## config.mk

```make
export PLATFORM = ihp-sg13g2
export DESIGN_NAME = mem_bus_arbiter
export DESIGN_NICKNAME = d
export VERILOG_FILES = /design/src/rtl/mem_arb_pkg.sv /design/src/rtl/rr_pick2.sv /design/src/rtl/mem_bus_arbiter.sv
export SDC_FILE = /design/constraint.sdc
export NUM_CORES = 1
export LEC_CHECK = 0
export ABC_CLOCK_PERIOD_IN_PS = 1200
export BUFFER_PORTS_ARGS = -buffer_cell sg13g2_buf_2
export CAP_MARGIN = 20
export CELL_PAD_IN_SITES_DETAIL_PLACEMENT = 2
export CELL_PAD_IN_SITES_GLOBAL_PLACEMENT = 2
export CORE_MARGIN = 25
export CORE_UTILIZATION = 32
export CTS_CLUSTER_SIZE = 4
export DETAILED_ROUTE_END_ITERATION = 16
export PLACE_DENSITY_LB_ADDON = 0.1
export SLEW_MARGIN = 10
export SYNTH_ARGS = -nofsm -noshare
export SYNTH_HDL_FRONTEND = slang
export SYNTH_HIERARCHICAL = 1
export SYNTH_SLANG_ARGS = --single-unit
```

## constraint.sdc

```tcl
create_clock -name clk -period 1.2 [get_ports clk]
set_input_delay 0.24 -clock clk [delete_from_list [all_inputs] [get_ports clk]]
set_output_delay 0.24 -clock clk [all_outputs]
set_load 0.02 [all_outputs]
```

## src/rtl/mem_arb_pkg.sv

```systemverilog
// mem_arb_pkg
//   Shared types and constants for the Y86 memory-bus arbiter.
//   - state_t : arbiter FSM states
//   - owner_t : current/last bus owner
//   - RD_LAT_MIN/RD_LAT_MAX and rd_lat_legal(): legal read-latency range
package mem_arb_pkg;

  typedef enum logic [1:0] {
    IDLE,     // no owner, arbitration pass
    OWN,      // owner holds bus, no transfer in flight
    RD_WAIT,  // read issued, waiting out RAM latency
    WR        // write strobe on the bus this cycle
  } state_t;

  typedef enum logic [1:0] {
    OWN_NONE,
    OWN_I,
    OWN_D
  } owner_t;

  localparam int RD_LAT_MIN = 1;
  localparam int RD_LAT_MAX = 3;

  function automatic bit rd_lat_legal(int lat);
    return (lat >= RD_LAT_MIN) && (lat <= RD_LAT_MAX);
  endfunction

endpackage

```

## src/rtl/rr_pick2.sv

```systemverilog
// rr_pick2
//   Combinational two-way round-robin picker.
//   Ports:
//     req[1:0]   in  request vector, bit 0 = I-shim, bit 1 = D-shim
//     last_owner in  port that owned the bus most recently
//     pick       out port to grant (OWN_NONE when nobody requests)
module rr_pick2
  import mem_arb_pkg::*;
(
  input  logic [1:0] req,
  input  owner_t     last_owner,
  output owner_t     pick
);

  always_comb begin
    // NOTE: assign a default before any branch so no path leaves the
    // output unassigned; otherwise synthesis infers a latch.
    pick = OWN_NONE;
    case (req)
      2'b01:   pick = OWN_I;
      2'b10:   pick = OWN_D;
      // Tie goes to whichever port did not own the bus last.
      2'b11:   pick = (last_owner == OWN_I) ? OWN_D : OWN_I;
      default: pick = OWN_NONE;
    endcase
  end

endmodule

```

## src/rtl/mem_bus_arbiter.sv

```systemverilog
// mem_bus_arbiter
//   Registered arbiter sharing the byte-wide memory bus between the
//   instruction-fetch shim (read only) and the data-memory shim.
//   Ports:
//     clk, reset                      clock, synchronous active-high reset
//     i_use/i_rd/i_addr               I-shim ownership request, read strobe, address
//     i_grant/i_ack/i_rdata           I-shim ownership, completion pulse, read data
//     d_use/d_rd/d_wr/d_addr/d_wdata  D-shim ownership request, strobes, address, data
//     d_grant/d_ack/d_rdata           D-shim ownership, completion pulse, read data
//     ram_use/ram_addr/ram_wdata      bus active, registered address and write byte
//     ram_rd/ram_wr                   one-cycle bus strobes
//     ram_rdata                       shared read-data bus, sampled RD_LAT cycles after ram_rd
//     proto_err                       sticky protocol-violation flag
module mem_bus_arbiter
  import mem_arb_pkg::*;
#(
  parameter int ADDR_W = 32,
  parameter int DATA_W = 8,
  parameter int RD_LAT = 1
) (
  input  logic              clk,
  input  logic              reset,
  input  logic              i_use,
  input  logic              i_rd,
  input  logic [ADDR_W-1:0] i_addr,
  output logic              i_grant,
  output logic              i_ack,
  output logic [DATA_W-1:0] i_rdata,
  input  logic              d_use,
  input  logic              d_rd,
  input  logic              d_wr,
  input  logic [ADDR_W-1:0] d_addr,
  input  logic [DATA_W-1:0] d_wdata,
  output logic              d_grant,
  output logic              d_ack,
  output logic [DATA_W-1:0] d_rdata,
  output logic              ram_use,
  output logic [ADDR_W-1:0] ram_addr,
  output logic [DATA_W-1:0] ram_wdata,
  output logic              ram_rd,
  output logic              ram_wr,
  input  logic [DATA_W-1:0] ram_rdata,
  output logic              proto_err
);

  localparam int CNT_W = $clog2(RD_LAT + 1);
  localparam logic [CNT_W-1:0] LAT_LOAD = CNT_W'(RD_LAT);

  if (!rd_lat_legal(RD_LAT)) begin : g_rd_lat_check
    $error("mem_bus_arbiter: RD_LAT out of range 1..3");
  end

  state_t            state_q, state_d;
  owner_t            owner_q, owner_d;
  owner_t            last_q, last_d;
  owner_t            pick;
  logic [CNT_W-1:0]  cnt_q, cnt_d;
  logic              drop_q, drop_d;   // owner let go of the bus mid-read
  logic [ADDR_W-1:0] addr_d;
  logic [DATA_W-1:0] wdata_d, i_rdata_d, d_rdata_d;
  logic              rd_d, wr_d, i_ack_d, d_ack_d, err_d;
  logic              own_use, own_strobe;

  rr_pick2 u_pick (
    .req        ({d_use, i_use}),
    .last_owner (last_q),
    .pick       (pick)
  );

  // Grants and bus-active are decoded straight from the owner register.
  assign i_grant = (owner_q == OWN_I);
  assign d_grant = (owner_q == OWN_D);
  assign ram_use = (owner_q != OWN_NONE);

  always_comb begin
    state_d   = state_q;
    owner_d   = owner_q;
    last_d    = last_q;
    cnt_d     = cnt_q;
    drop_d    = drop_q;
    addr_d    = ram_addr;
    wdata_d   = ram_wdata;
    i_rdata_d = i_rdata;
    d_rdata_d = d_rdata;
    err_d     = proto_err;
    rd_d      = 1'b0;
    wr_d      = 1'b0;
    i_ack_d   = 1'b0;
    d_ack_d   = 1'b0;

    own_use    = 1'b0;
    own_strobe = 1'b0;
    case (owner_q)
      OWN_I: begin
        own_use    = i_use;
        own_strobe = i_rd;
      end
      OWN_D: begin
        own_use    = d_use;
        own_strobe = d_rd | d_wr;
      end
      default: ;
    endcase

    case (state_q)
      IDLE: begin
        if (pick != OWN_NONE) begin
          owner_d = pick;
          state_d = OWN;
        end
      end

      OWN: begin
        if (!own_use) begin
          state_d = IDLE;
          owner_d = OWN_NONE;
          last_d  = owner_q;
        end else if (owner_q == OWN_I && i_rd) begin
          addr_d  = i_addr;
          rd_d    = 1'b1;
          cnt_d   = LAT_LOAD;
          drop_d  = 1'b0;
          state_d = RD_WAIT;
        end else if (owner_q == OWN_D && d_wr) begin
          // Simultaneous read+write is resolved as a write and flagged.
          addr_d  = d_addr;
          wdata_d = d_wdata;
          wr_d    = 1'b1;
          d_ack_d = 1'b1;
          err_d   = proto_err | d_rd;
          state_d = WR;
        end else if (owner_q == OWN_D && d_rd) begin
          addr_d  = d_addr;
          rd_d    = 1'b1;
          cnt_d   = LAT_LOAD;
          drop_d  = 1'b0;
          state_d = RD_WAIT;
        end
      end

      RD_WAIT: begin
        if (own_strobe) err_d = 1'b1;
        if (!own_use)   drop_d = 1'b1;
        if (cnt_q != '0) begin
          cnt_d = cnt_q - CNT_W'(1);
        end else if (drop_q || !own_use) begin
          // RAM side has finished; the abandoned result is discarded.
          state_d = IDLE;
          owner_d = OWN_NONE;
          last_d  = owner_q;
        end else begin
          state_d = OWN;
          if (owner_q == OWN_I) begin
            i_ack_d   = 1'b1;
            i_rdata_d = ram_rdata;
          end else begin
            d_ack_d   = 1'b1;
            d_rdata_d = ram_rdata;
          end
        end
      end

      WR: begin
        if (own_strobe) err_d = 1'b1;
        state_d = OWN;
      end

      default: state_d = IDLE;
    endcase
  end

  always_ff @(posedge clk) begin
    // NOTE: sequential state uses non-blocking assignments so every flop
    // samples pre-edge values regardless of statement order.
    if (reset) begin
      state_q   <= IDLE;
      owner_q   <= OWN_NONE;
      last_q    <= OWN_D;
      cnt_q     <= '0;
      drop_q    <= 1'b0;
      ram_addr  <= '0;
      ram_wdata <= '0;
      ram_rd    <= 1'b0;
      ram_wr    <= 1'b0;
      i_ack     <= 1'b0;
      d_ack     <= 1'b0;
      i_rdata   <= '0;
      d_rdata   <= '0;
      proto_err <= 1'b0;
    end else begin
      state_q   <= state_d;
      owner_q   <= owner_d;
      last_q    <= last_d;
      cnt_q     <= cnt_d;
      drop_q    <= drop_d;
      ram_addr  <= addr_d;
      ram_wdata <= wdata_d;
      ram_rd    <= rd_d;
      ram_wr    <= wr_d;
      i_ack     <= i_ack_d;
      d_ack     <= d_ack_d;
      i_rdata   <= i_rdata_d;
      d_rdata   <= d_rdata_d;
      proto_err <= err_d;
    end
  end

endmodule

```

==> impl_metrics.ini, run 1 <==
[status]
outcome = complete, but fails checks
violations = fanout limit

[die]
core.rowCount = 37
coreArea_sq_mm = 0.0201
start_util_pct = 33.1
num_io_pins = 151
fp.dieH_um = 194
die_x_um = 194
dieArea_sq_mm = 0.0376
well_tap_count = 0

[routing]
wl_per_cell_um = 30.1
drc = 0
drt_iter0_markers = 142
metal3_length_um = 8550
routed-wl-metal4_um = 156
firstDrtPassIters = 4
wirelength_um = 20100
wl_metal2_um = 11400
route.vias.total = 3476
ant_nets = 0
routed_via_density = 5.20

[cts]
cts_buffers = 17
tritoncts = done
htreeDepth = 4
cts_sinks = 69
clkLatencyLatePin_ns = 0.29
root_buffer = buf_8
max-clock-path-buffers = 2
clk_pin_slew_ns = 0.03

[synthesis]
yosys_warnings = 4
synth_cell_types = 25
synth_mux_area_share_pct = 15.9
syn-mean-instance-area_sq_um = 17.9
synth_area_sq_mm = 0.00664
synth_xor_xnor_area_share_pct = 0
synth_comb_area_leader = simple AND/OR/NAND/NOR gates
synth_seq_cells = 69
netlist_instances = 371
synth-simple-area-share_pct = 20.4
synth_compound_area_share_pct = 8.01
ys_seq_area_share_pct = 50.9

[place]
dp_slack_ns = -0.0298
io_buffers = 150
hpwl_um = 16300
gp_congestion = 0.541
dp_cells = 627

[pwr]
p_sw_w = 0.00116
p_per_area_mw_per_mm2 = 643
seqPwrFrac_pct = 47.5
intPower_w = 0.00551
ir_drop_mv = 7.96
p_leak_nw = 665
power_frac_clock_pct = 43.0
pwr-share-comb_pct = 9.5
p_sw_share_pct = 17.4

[setup_path]
cp_max_fo = 8
endpoint_kind = register
cp.required_ns = 1.36
cp-start-kind = register
crit_path_max_incr_delay_ns = 0.22
cp_num_buf_inv = 3
worstPathCellList = buf_8 -> nand3b_1 -> o21ai_1 -> buf_4 -> buf_2 -> a21oi_1 -> nor3_2
path_class = register to register
critPathArrivalTime_ns = 1.33
crit_slowest_cell = dfrbpq_2
critical-path-top-delay-family = buffers and inverters

[timing]
fin_skew_ns = 0.00727
relSlewSlack_pct = 92.9
timing.hold.ws_ns = 0.211
hold_violations = 0
setup_ws_ns = 0.0315
layout_worst_path_cycle_share_pct = 97.4
setup_violations = 0
rsz0062_at_grt = yes
max_clock_freq_mhz = 856
period_needed_ns = 1.17
worst_pin_slew_ns = 0.178
drv_fanout = 1
drv_slew = 0

[final_layout]
final_net_count = 747
final_cell_mix = 160 x buf_2, 69 x tiehi, 67 x dfrbpq_1
final_common_cell = buf_2
area_growth_pct = 56.3
stdcell_count = 669
antenna-diode-count = 0
n_fill_cell = 1281
drive_above_1_share_pct = 37.8

[global_routing]
grt_max_degree = 17
antenna_found_initial = 0
grt_overflow = 0
first_global_vias = 3987
grt_pass1_wl_um = 29400
track_usage_pct = 7.16

[worst_hold_path]
worstHoldPathType = input port to register

[run]
cap_violations = 0
## power by group through the flow
stage          registers (W)  logic [W]  clock network (W)
2_1_floorplan        0.00320   0.000269                  0
6_report             0.00317   0.000632            0.00287
4_1_cts              0.00317   0.000554            0.00292
3_5_place_dp         0.00319   0.000536                  0
3_3_place_gp         0.00319   0.000518                  0
5_1_grt              0.00317   0.000691            0.00302
## metal layers
layer,global-route usage (%),vias up,part of all wire [%]
Metal5,0,-,0
Metal4,0,0,0.78
Metal3,11.1,23,43
Metal2,18.4,1571,57
Metal1,-,1882,-
## worst paths after layout
path	depth (start not counted)	startpoint	slack, ns	endpoint
min	3	d_wdata[4]	0.21	ram_wdata[4]
max reg2reg	7	owner_q[0]	0.03	ram_addr[3]
max	7	owner_q[0]	0.03	ram_addr[3]
min reg2reg	2	ram_addr[9]	0.29	ram_addr[9]
## worst register-to-register path, stage delays in order (launching register included)
cell and delay, ns:
dfrbpq_2 0.22, buf_8 0.09, nand3b_1 0.15, o21ai_1 0.10, buf_4 0.18, buf_2 0.10
a21oi_1 0.09, nor3_2 0.11
## state kept, by name, summed over array words and instances, names as in the netlist
register,count
proto_err,1
cnt_q,1
last_q,2
d_rdata,8
ram_wr,1
ram_wdata,8
ram_addr,32
i_rdata,8
owner_q,2
d_ack,1
state_q,2
i_ack,1
ram_rd,1
drop_q,1
## cell families after synthesis
family	count (synthesis)
multiplexers	58
flip-flops	69
buffers and inverters	40
AO/OA/AOI/OAI	55
AND/OR/NAND/NOR	148
other	1
## synthesized netlist by cell type (all sizes together)
cell type / instances / share of area, %
dfrbpq: 69 / 51
nor3: 65 / 8.9
mux2: 58 / 16
nor2b: 45 / 6.2
a21oi: 39 / 5.4
buf: 33 / 4.1
nor2: 8 / 0.87
inv: 7 / 0.57
o21ai: 7 / 0.96
a22oi: 5 / 0.82
nand2: 5 / 0.55
nand2b: 5 / 0.68
nand3b: 5 / 0.96
and3: 4 / 0.77
or2: 4 / 0.55
nand3: 3 / 0.41
a21o: 2 / 0.38
a221oi: 2 / 0.44
and2: 2 / 0.27
nor4: 1 / 0.16
or3: 1 / 0.19
tiehi: 1 / 0.11
## stage by stage
step | area [sq um] | util (%) | setup TNS, ns | total power (W)
global route | 10400 | 51.7 | -0.614 | 0.00688
floorplan | 7130 | - | 0 | 0.00346
CTS | 9870 | 49.2 | -0.000166 | 0.00664
detailed placement | 8990 | 44.8 | -0.398 | 0.00373
global placement | 8990 | 44.8 | -0.0295 | 0.00371
finish | 10400 | 51.7 | 0 | 0.00667
## final cells by class
type | instances | area [sq um] | area share, %
Timing Repair Buffer | 235 | 2460 | 23.7
Inverter | 7 | 39.9 | 0.385
Sequential cell | 69 | 3380 | 32.6
Clock buffer | 17 | 749 | 7.22
Clock inverter | 11 | 59.9 | 0.577
Tie cell | 69 | 501 | 4.83
Multi-Input combinational cell | 261 | 3180 | 30.6
## timing repair
item / 4_1_cts / 5_1_grt
setup buffers: 2 / 12
resized for setup: 9 / 63
hold buffers: 0 / 0
pin swaps: 1 / 26
setup endpoints to repair: 34 / 64
Power figures use the tool's default switching activity.
==> run 2: changes to the inputs <==
--- a/config.mk
+++ b/config.mk
@@ -12,11 +12,9 @@
 export CELL_PAD_IN_SITES_GLOBAL_PLACEMENT = 2
 export CORE_MARGIN = 25
 export CORE_UTILIZATION = 32
-export CTS_CLUSTER_SIZE = 4
 export DETAILED_ROUTE_END_ITERATION = 16
 export PLACE_DENSITY_LB_ADDON = 0.1
 export SLEW_MARGIN = 10
 export SYNTH_ARGS = -nofsm -noshare
 export SYNTH_HDL_FRONTEND = slang
-export SYNTH_HIERARCHICAL = 1
 export SYNTH_SLANG_ARGS = --single-unit
==> impl_metrics.ini, run 2 <==
[timing]
worst_pin_slew_ns = 0.210
max_clock_freq_mhz = 863
rsz0062_at_grt = yes
setup_violations = 0
drv_slew = 0
hold_violations = 0
setup_ws_ns = 0.0416
fin_skew_ns = 0.00527
setup_tns_ns = 0
layout_worst_path_cycle_share_pct = 96.5
relSlewSlack_pct = 91.6
drv_fanout = 1
period_needed_ns = 1.16

[routing]
route.vias.total = 3398
metal3_length_um = 8010
routed_via_density = 5.15
wirelength_um = 19600
routed-wl-metal4_um = 83
firstDrtPassIters = 4
wl_metal2_um = 11500
drt_iter0_markers = 171
drc = 0
wl_per_cell_um = 29.6
ant_nets = 0

[setup_path]
critPathArrivalTime_ns = 1.33
cp.required_ns = 1.37
endpoint_kind = register
critical-path-top-delay-family = simple AND/OR/NAND/NOR gates
cp_num_buf_inv = 3
path_class = register to register
crit_slowest_cell = dfrbpq_2
crit_path_max_incr_delay_ns = 0.21
cp_max_fo = 8
cp-start-kind = register
worstPathCellList = nand3b_1 -> buf_2 -> a21o_1 -> buf_4 -> buf_4 -> nor3_1 -> nor3_1

[pwr]
p_sw_share_pct = 16.9
ir_drop_mv = 19.6
intPower_w = 0.00543
p_per_area_mw_per_mm2 = 642
power_frac_clock_pct = 43.8
pwr-share-comb_pct = 8.0
p_leak_nw = 675
seqPwrFrac_pct = 48.2
p_sw_w = 0.00110

[global_routing]
first_global_vias = 3930
grt_util_metal2_pct = 17.7
busiest_layer = Metal2
grt_overflow = 0
grt_pass1_wl_um = 28500
antenna_found_initial = 0
use_metal3_pct = 10.6
grt_max_degree = 17
track_usage_pct = 6.88
use_metal4_pct = 0

[final_layout]
multi_input_area_sq_mm = 0.00310
regMostFlops = ram_addr
drive_above_1_share_pct = 35.5
postLayoutCoreUtil_pct = 50.7
area_growth_pct = 52.6
final_net_count = 738
final_cell_mix = 157 x buf_2, 69 x tiehi, 67 x dfrbpq_1
n_fill_cell = 1278
stdcell_count = 660
final_area_sq_mm = 0.0102
final-seq-area_sq_mm = 0.00338
final_common_cell = buf_2
largest_reg_flops = 32
antenna-diode-count = 0

[status]
violations = fanout limit
outcome = complete, but fails checks

[place]
placed_area_sq_mm = 0.00899
hpwl_um = 15700
io_buffers = 150
dp_slack_ns = -0.0194
dp_cells = 618
gp_congestion = 0.551

[die]
dieArea_sq_mm = 0.0378
start_util_pct = 33.2
die_x_um = 194
num_io_pins = 151
fp.dieH_um = 194
well_tap_count = 0
coreArea_sq_mm = 0.0201
core.rowCount = 37

[synthesis]
yosys_warnings = 1
synth_seq_cells = 69
ys.flop_type = dfrbpq_1
synth_cell_types = 26
yosysMostFrequentCell = dfrbpq_1
syn-mean-instance-area_sq_um = 17.9
synth_area_sq_mm = 0.00667
synth_top_area_share_pct = 50.7
synth_area_leaders = dfrbpq_1 51%, mux2_1 16%, nor3_1 9.3%, nor2b_1 6.0%, a21oi_1 5.0%
yosysTopAreaCell = dfrbpq_1
ys_seq_area_share_pct = 50.7
netlist_instances = 373
synth_top_cells_by_count = 69 x dfrbpq_1, 68 x nor3_1, 58 x mux2_1

[cts]
htreeDepth = 4
clk_pin_slew_ns = 0.03
clkLatencyLatePin_ns = 0.29
cts_buffers = 17
max-clock-path-buffers = 2
tritoncts = done
cts_sinks = 69
root_buffer = buf_8
postCtsHoldBufs = 0

[worst_hold_path]
worstHoldPathType = input port to register

[run]
cap_violations = 0
-- run 2: path summary, 6_finish.rpt --
check         startpoint           end  slack (ns)  depth (start not counted)
min           d_wdata[0]  ram_wdata[0]        0.22                          3
min reg2reg  ram_addr[9]   ram_addr[9]        0.29                          2
max           owner_q[0]  ram_addr[26]        0.04                          7
max reg2reg   owner_q[0]  ram_addr[26]        0.04                          7
-- run 2: power by group through the flow --
stage          clock network (W)  registers (W)  logic [W]
2_1_floorplan                  0        0.00317   0.000230
3_3_place_gp                   0        0.00317   0.000458
3_5_place_dp                   0        0.00317   0.000469
4_1_cts                  0.00291        0.00315   0.000483
5_1_grt                  0.00300        0.00315   0.000571
6_report                 0.00286        0.00315   0.000522
-- run 2: logic make-up (layout without fill, tap and decap cells) --
logic type / count (synthesis) / count (layout) / synth area share, %
simple gates: 146 / 146 / 20.1
compound gates: 57 / 57 / 8.52
mux: 58 / 58 / 15.8
other cells: 1 / 69 / 0.109
buf+inv: 42 / 261 / 4.79
flops: 69 / 69 / 50.7
-- run 2: repair_timing --
| item | 4_1_cts | 5_1_grt |
|---|---|---|
| gates resized for setup | 10 | 32 |
| pin swaps | 0 | 7 |
| setup buffers | 0 | 15 |
| endpoints found under the setup margin | 26 | 52 |
-- run 2: area by class of cell --
| cell class | instances | area share [%] |
|---|---|---|
| sequential | 69 | 33.3 |
| multi-input combinational | 261 | 30.5 |
| timing repair buffer | 225 | 22.9 |
| clock buffer | 17 | 7.37 |
| tie | 69 | 4.92 |
| clock inverter | 11 | 0.589 |
| inverter | 8 | 0.446 |
-- run 2: worst min-delay path: cells and delay by family --
kind / cells / cell delay, ns
buf+inv: 1 / 0.06
simple gates: 1 / 0.07
mux: 1 / 0.11
-- run 2: through the flow --
step                total power [W]  hold slack (ns)
floorplan                   0.00340            0.300
global placement            0.00363            0.282
detailed placement          0.00364            0.288
CTS                         0.00654            0.197
global route                0.00672            0.195
finish                      0.00653            0.217
-- run 2: metal layers --
metal,vias to the layer above,part of all wire [%]
Metal3,6,41
Metal5,-,0
Metal2,1525,59
Metal4,0,0.42
Metal1,1867,-
